`config.mk`:
```
export PLATFORM = ihp-sg13g2
export DESIGN_NAME = vga_sync_porch
export DESIGN_NICKNAME = d
export VERILOG_FILES = /design/src/rtl/vga_sync_porch.sv
export SDC_FILE = /design/constraint.sdc
export NUM_CORES = 1
export LEC_CHECK = 0
export ABC_AREA = 1
export BUFFER_PORTS_ARGS = -buffer_cell sg13g2_buf_2
export CAP_MARGIN = 20
export CORE_MARGIN = 30
export CORE_UTILIZATION = 40
export DETAILED_ROUTE_END_ITERATION = 8
export MAX_ROUTING_LAYER = Metal4
export SLEW_MARGIN = 20
export SYNTH_ARGS = -nofsm -noshare
export SYNTH_HDL_FRONTEND = slang
export SYNTH_SLANG_ARGS = --single-unit
```
`constraint.sdc`:
```
create_clock -name i_Clk -period 0.9 [get_ports i_Clk]
set_input_delay 0 -clock i_Clk [delete_from_list [all_inputs] [get_ports i_Clk]]
set_output_delay 0 -clock i_Clk [all_outputs]
set_load 0.01 [all_outputs]
```
`src/rtl/vga_sync_porch.sv`:
```
// -----------------------------------------------------------------------------
// vga_sync_porch
//
// Output stage of the VGA video path. Takes the active-area flags produced by
// the sync generator (high while the pixel is inside the visible area) plus the
// RGB video that accompanies them. It rebuilds the column/row position from
// the frame start (rising edge of i_VSync). From that position it produces
// active-low HSync/VSync pulses with front and back porches. The video is
// aligned to those pulses and blanked outside the visible area.
//
// Ports
//   i_Clk                    system clock
//   i_Rst_L                  asynchronous active-low reset
//   i_HSync                  high while the input column is in the active area
//   i_VSync                  high while the input row is in the active area
//   i_Red/Grn/Blu_Video      input video, VIDEO_WIDTH bits per channel
//   o_HSync                  active-low horizontal sync
//   o_VSync                  active-low vertical sync
//   o_Red/Grn/Blu_Video      aligned and blanked video
//   o_Locked                 high once the first frame start has been seen
//   o_Resync                 one-cycle pulse: frame start at unexpected position
//
// Pipeline
//   input cycle t   : frame-start detection on i_VSync
//   stage p0 (t+1)  : column/row counters, lock flag, resync pulse
//   stage p1 (t+2)  : sync and video output registers
// -----------------------------------------------------------------------------
module vga_sync_porch #(
  parameter int VIDEO_WIDTH      = 3,
  parameter int TOTAL_COLS       = 800,
  parameter int TOTAL_ROWS       = 525,
  parameter int ACTIVE_COLS      = 640,
  parameter int ACTIVE_ROWS      = 480,
  parameter int FRONT_PORCH_HORZ = 18,
  parameter int BACK_PORCH_HORZ  = 50,
  parameter int FRONT_PORCH_VERT = 10,
  parameter int BACK_PORCH_VERT  = 33,
  parameter int VIDEO_LAG        = 1
) (
  input  logic                   i_Clk,
  input  logic                   i_Rst_L,
  input  logic                   i_HSync,
  input  logic                   i_VSync,
  input  logic [VIDEO_WIDTH-1:0] i_Red_Video,
  input  logic [VIDEO_WIDTH-1:0] i_Grn_Video,
  input  logic [VIDEO_WIDTH-1:0] i_Blu_Video,
  output logic                   o_HSync,
  output logic                   o_VSync,
  output logic [VIDEO_WIDTH-1:0] o_Red_Video,
  output logic [VIDEO_WIDTH-1:0] o_Grn_Video,
  output logic [VIDEO_WIDTH-1:0] o_Blu_Video,
  output logic                   o_Locked,
  output logic                   o_Resync
);

  localparam int VID_W = 3 * VIDEO_WIDTH;

  // Position limits, pre-sized to the 10-bit counters.
  localparam logic [9:0] COL_LAST = 10'(TOTAL_COLS - 1);
  localparam logic [9:0] ROW_LAST = 10'(TOTAL_ROWS - 1);
  localparam logic [9:0] ACT_COLS = 10'(ACTIVE_COLS);
  localparam logic [9:0] ACT_ROWS = 10'(ACTIVE_ROWS);

  // Sync pulses sit between the front porch and the back porch.
  localparam logic [9:0] HS_FIRST = 10'(ACTIVE_COLS + FRONT_PORCH_HORZ);
  localparam logic [9:0] HS_LAST  = 10'(TOTAL_COLS - BACK_PORCH_HORZ - 1);
  localparam logic [9:0] VS_FIRST = 10'(ACTIVE_ROWS + FRONT_PORCH_VERT);
  localparam logic [9:0] VS_LAST  = 10'(TOTAL_ROWS - BACK_PORCH_VERT - 1);

  // ---------------------------------------------------------------------------
  // Helper functions
  // ---------------------------------------------------------------------------
  function automatic logic in_range(input logic [9:0] pos,
                                    input logic [9:0] lo,
                                    input logic [9:0] hi);
    return (pos >= lo) && (pos <= hi);
  endfunction

  function automatic logic [VIDEO_WIDTH-1:0] blank_video(
      input logic [VIDEO_WIDTH-1:0] pix,
      input logic                   show);
    return show ? pix : '0;
  endfunction

  // The column is rebuilt from the counter, so the input column flag carries
  // no extra information here.
  logic unused_hsync_flag;
  assign unused_hsync_flag = i_HSync;

  // ---------------------------------------------------------------------------
  // Input cycle: frame-start detection
  // ---------------------------------------------------------------------------
  logic vsync_d;
  logic frame_start;

  assign frame_start = i_VSync & ~vsync_d;

  always_ff @(posedge i_Clk or negedge i_Rst_L) begin
    if (!i_Rst_L) begin
      vsync_d <= 1'b0;
    end else begin
      vsync_d <= i_VSync;
    end
  end

  // ---------------------------------------------------------------------------
  // Stage p0: position counters, lock and resync
  // ---------------------------------------------------------------------------
  logic [9:0] col_q;
  logic [9:0] row_q;
  logic [9:0] col_d;
  logic [9:0] row_d;
  logic       locked_q;
  logic       resync_q;
  logic       at_frame_end;
  logic       resync_d;

  assign at_frame_end = (col_q == COL_LAST) && (row_q == ROW_LAST);

  // A frame start while already locked is expected only when the counters are
  // on the last pixel of the frame; anywhere else the source has slipped.
  assign resync_d = frame_start & locked_q & ~at_frame_end;

  // Frame start wins over the normal wrap so realignment always lands on 0,0.
  // Before lock the counters never move off 0.
  always_comb begin
    col_d = col_q;
    row_d = row_q;
    if (frame_start) begin
      col_d = '0;
      row_d = '0;
    end else if (locked_q) begin
      if (col_q == COL_LAST) begin
        col_d = '0;
        row_d = (row_q == ROW_LAST) ? 10'd0 : row_q + 10'd1;
      end else begin
        col_d = col_q + 10'd1;
      end
    end
  end

  always_ff @(posedge i_Clk or negedge i_Rst_L) begin
    if (!i_Rst_L) begin
      col_q    <= '0;
      row_q    <= '0;
      locked_q <= 1'b0;
      resync_q <= 1'b0;
    end else begin
      col_q    <= col_d;
      row_q    <= row_d;
      locked_q <= locked_q | frame_start;
      resync_q <= resync_d;
    end
  end

  // Position valid for the output register: locked and inside the visible area.
  logic vld_p0;
  logic active_p0;

  assign vld_p0    = locked_q;
  assign active_p0 = vld_p0 && (col_q < ACT_COLS) && (row_q < ACT_ROWS);

  // ---------------------------------------------------------------------------
  // Video alignment: with no lag the video needs one extra register so that it
  // meets the position it belongs to in the output register.
  // ---------------------------------------------------------------------------
  logic [VID_W-1:0] vid_in;
  logic [VID_W-1:0] vid_src;

  assign vid_in = {i_Red_Video, i_Grn_Video, i_Blu_Video};

  generate
    if (VIDEO_LAG == 0) begin : g_lag0
      logic [VID_W-1:0] vid_p0;

      always_ff @(posedge i_Clk or negedge i_Rst_L) begin
        if (!i_Rst_L) begin
          vid_p0 <= '0;
        end else begin
          vid_p0 <= vid_in;
        end
      end

      assign vid_src = vid_p0;
    end else begin : g_lag1
      assign vid_src = vid_in;
    end
  endgenerate

  // ---------------------------------------------------------------------------
  // Stage p1: sync and video output registers
  // ---------------------------------------------------------------------------
  logic                   hsync_p1;
  logic                   vsync_p1;
  logic                   vld_p1;
  logic [VIDEO_WIDTH-1:0] red_p1;
  logic [VIDEO_WIDTH-1:0] grn_p1;
  logic [VIDEO_WIDTH-1:0] blu_p1;

  // Syncs idle high until the position is valid.
  always_ff @(posedge i_Clk or negedge i_Rst_L) begin
    if (!i_Rst_L) begin
      hsync_p1 <= 1'b1;
      vsync_p1 <= 1'b1;
      vld_p1   <= 1'b0;
    end else begin
      hsync_p1 <= vld_p0 ? ~in_range(col_q, HS_FIRST, HS_LAST) : 1'b1;
      vsync_p1 <= vld_p0 ? ~in_range(row_q, VS_FIRST, VS_LAST) : 1'b1;
      vld_p1   <= vld_p0;
    end
  end

  always_ff @(posedge i_Clk or negedge i_Rst_L) begin
    if (!i_Rst_L) begin
      red_p1 <= '0;
      grn_p1 <= '0;
      blu_p1 <= '0;
    end else begin
      red_p1 <= blank_video(vid_src[3*VIDEO_WIDTH-1:2*VIDEO_WIDTH], active_p0);
      grn_p1 <= blank_video(vid_src[2*VIDEO_WIDTH-1:VIDEO_WIDTH],   active_p0);
      blu_p1 <= blank_video(vid_src[VIDEO_WIDTH-1:0],               active_p0);
    end
  end

  // vld_p1 tracks the validity of the output word; lock status itself is
  // reported one cycle earlier, straight from the lock flag.
  logic unused_vld_p1;
  assign unused_vld_p1 = vld_p1;

  assign o_HSync     = hsync_p1;
  assign o_VSync     = vsync_p1;
  assign o_Red_Video = red_p1;
  assign o_Grn_Video = grn_p1;
  assign o_Blu_Video = blu_p1;
  assign o_Locked    = locked_q;
  assign o_Resync    = resync_q;

endmodule

```
==> results.md <==
* Syn_area_per_cell at around 16 um^2
* # fillers at just under 400
* WL Metal4 at around 44 um
* Dominant synthesized flop cell: dfrbpq_1
* Pre-CTS setup slack at -0.0710 ns
* CTS root buffer: buf_4
* Worst skew pair latency at about 0.22 ns
* Worst hold path type: primary input to flop
* Highest clock rate at just over 1000 MHz
* Pins over their fanout limit at 0
* Grt ovf at 0
* Synth area leaders: dfrbpq_1 58%, nor2_1 5.8%, nand2_1 5.6%
* Antenna diode count at 0
* XOR/XNOR Fraction of Synth Area at less than 1%
* Post-synthesis net count at 187
* Run status: finished, violations left
* Most common cell in the synthesized netlist: dfrbpq_1
* Syn. warnings at 1
* Final worst slack at -0.0886 ns
* Post-DR wirelength/cell at 19.7 um
* FP Rows at 22
* Area leader, netlist: dfrbpq_1
* RSZ-0062 raised after global routing: true
* Number of setup violations in the final report at 16
* Routed via count at 1384
* Most frequent cells after synthesis: 34 x dfrbpq_1, 23 x nor2_1, 22 x nand2_1
* Synth top area share at ~60%
* Largest net degree at the start of global routing at 9
* Seq/Total Area, Yosys at about three fifths
* Worst-Margin Slew at 0.220 ns
* Ports at 26
* Initial core utilization at roughly two fifths
* Sink Count at 34
* Worst-path fanout max at 8
* Core Region at 0.00699 mm^2
* CTS tree: built
* Dpl hpwl at around 4 mm
* Final Util at a little under three fifths
* CTS buffer count at 9
* Die area at 0.0209 mm^2
* Global-route wire length before repair at a little under 9 mm
* Final max-slew violation count at 0
* DR vias/cell at approximately 5
* Port buffer count at 24
* Crit Path Class: flop to flop
* Crit path capture type: flop
* Max VDD drop at between 0.004 and 0.005 V
* Post-route ant nets at 0
* Die W at approximately 140 um
* Tapcell count at 0
* Drt pass-1 iters at 4
* FF+latch count, synth at 34
* Mapped Area at between 0.002 and 0.003 mm^2
* Routability cong. at between 0.6 and 0.7
* Post-synthesis cell type count at 25
* Pwr Density at around 860 mW/mm^2
* Area delta synth->final at 37.8%
* Violated checks: negative setup slack
* CTS H-tree depth at 3
* Remaining DRCs at 0
* Routed WL at around 5.4 mm
* Clock Tree Buf Depth at 2
* Worst Skew at about 0.0031 ns
* Worst slew margin at approximately nine tenths
* Vias in the first global route at around 1500
* Total track usage at about 5.2%
* Post-synthesis mux area share at 0%
* WP data arrival at between 1 and 1.5 ns
* Initial antenna violation count at 0
* Complex-gate fraction of the synthesized area at 7.18%
* Final critical-path share of the clock period at 110%
* Drt initial violations at between 50 and 60
* Max cap viols at 0
* Post-synthesis simple-gate area fraction at between 20 and 30%
* Critical Path RT at 1.00 ns
* Post-route insts no fill at approximately 270
* Largest family of logic cells by synthesized area: simple AND/OR/NAND/NOR gates
* Hold Vio Cnt, Final at 0
* Clk slew on worst S/H paths at roughly 0.040 ns
* DR WL Metal3 at around 2.7 mm
* Share of cells above drive strength 1 at 31.8%
* Leak at approximately 0.21 uW
* Die Y-Extent at 144 um
* Critical Path Start Type: flop
* Tmin final at ~0.99 ns
* Wl on Metal2 at 2.67 mm
* Placed Instances at around 240
* Syn Inst Count at around 170
* Fin nets at roughly 280
path summary, 6_finish.rpt:
path	startpoint	to	slack (ns)	cells past startpoint
setup / recovery	col_q[1]$_DFFE_PN0P_	row_q[2]$_DFFE_PN0P_	-0.09	7
hold / removal	i_VSync	vsync_d$_DFF_PN0_	0.24	2
setup reg to reg	col_q[1]$_DFFE_PN0P_	row_q[2]$_DFFE_PN0P_	-0.09	7
hold reg to reg	row_q[2]$_DFFE_PN0P_	o_VSync$_DFF_PN1_	0.28	1
max in group asynchronous	i_Rst_L	o_Grn_Video[2]$_DFF_PN0_	0.21	4
min in group asynchronous	i_Rst_L	row_q[0]$_DFFE_PN0P_	0.32	2
sequential cells by signal, indices dropped and copies added, names as in the netlist, 3 cells and up:
register and cells:
o_Grn_Video 3, col_q 10, row_q 10, o_Blu_Video 3, o_Red_Video 3
timing repair:
action | CTS | global route
endpoints found under the setup margin | 20 | 28
gates cloned | 0 | 0
gates resized for setup | 11 | 26
hold endpoints to repair | 12 | 0
setup buffers | 11 | 4
pin swaps | 9 | 14
hold buffers | 11 | 0
metrics by stage:
stage	hold WS, ns	TNS [ns]	cell area, um^2	power (uW)
6_report	0.244	-0.787	3940	3400
5_1_grt	0.230	-1.72	3940	3570
4_1_cts	0.235	-0.568	3820	3400
3_5_place_dp	0.100	-0.613	3360	2610
3_3_place_gp	0.100	-0.256	3360	2600
2_1_floorplan	0.0322	0	2860	2450
kinds of logic (layout without fill, tap and decap cells):
family	Yosys count	after routing
xor+xnor	1	1
flops	34	34
compound gates	21	21
simple gates	95	95
buf+inv	23	123
area by class of cell:
class / count / area [um^2] / share of cell area, %
Clock buffer: 9 / 131 / 3.32
Inverter: 20 / 116 / 2.95
Clock inverter: 6 / 32.7 / 0.830
Timing Repair Buffer: 88 / 840 / 21.3
Multi-Input combinational cell: 117 / 1150 / 29.2
Sequential cell: 34 / 1670 / 42.4
where the power goes:
| group | internal (uW) | switching, uW |
|---|---|---|
| sequential | 2190 | 44.5 |
| combinational | 208 | 219 |
| clock | 385 | 346 |
routing by layer:
metal   track usage (%)  up-vias  part of all wire, %
Metal5                -        -                    0
Metal1                -      781                    -
Metal4                0        0                 0.81
Metal2             8.49      595                   49
Metal3             6.74        8                   50
worst max-delay path: stages (launching register included):
cell,delay (ns)
dfrbpq_1,0.18
nand3_1,0.12
nor2_2,0.09
nand3_1,0.11
nand2_2,0.13
buf_8,0.12
nand2b_1,0.06
a22oi_1,0.07
placed cells by master, fill, tap and decap left out, drive strengths merged:
cell type     n
buf          86
dfrbpq       34
nor2         27
inv          26
nand2        25
a21oi        14
nor2b        13
dlygate4sd3  11
nand2b        9
nand3         8
nor3          7
o21ai         5
nand3b        2
nand4         2
a22oi         2
nor4          1
and2          1
xnor2         1
Power figures use the tool's default switching activity.
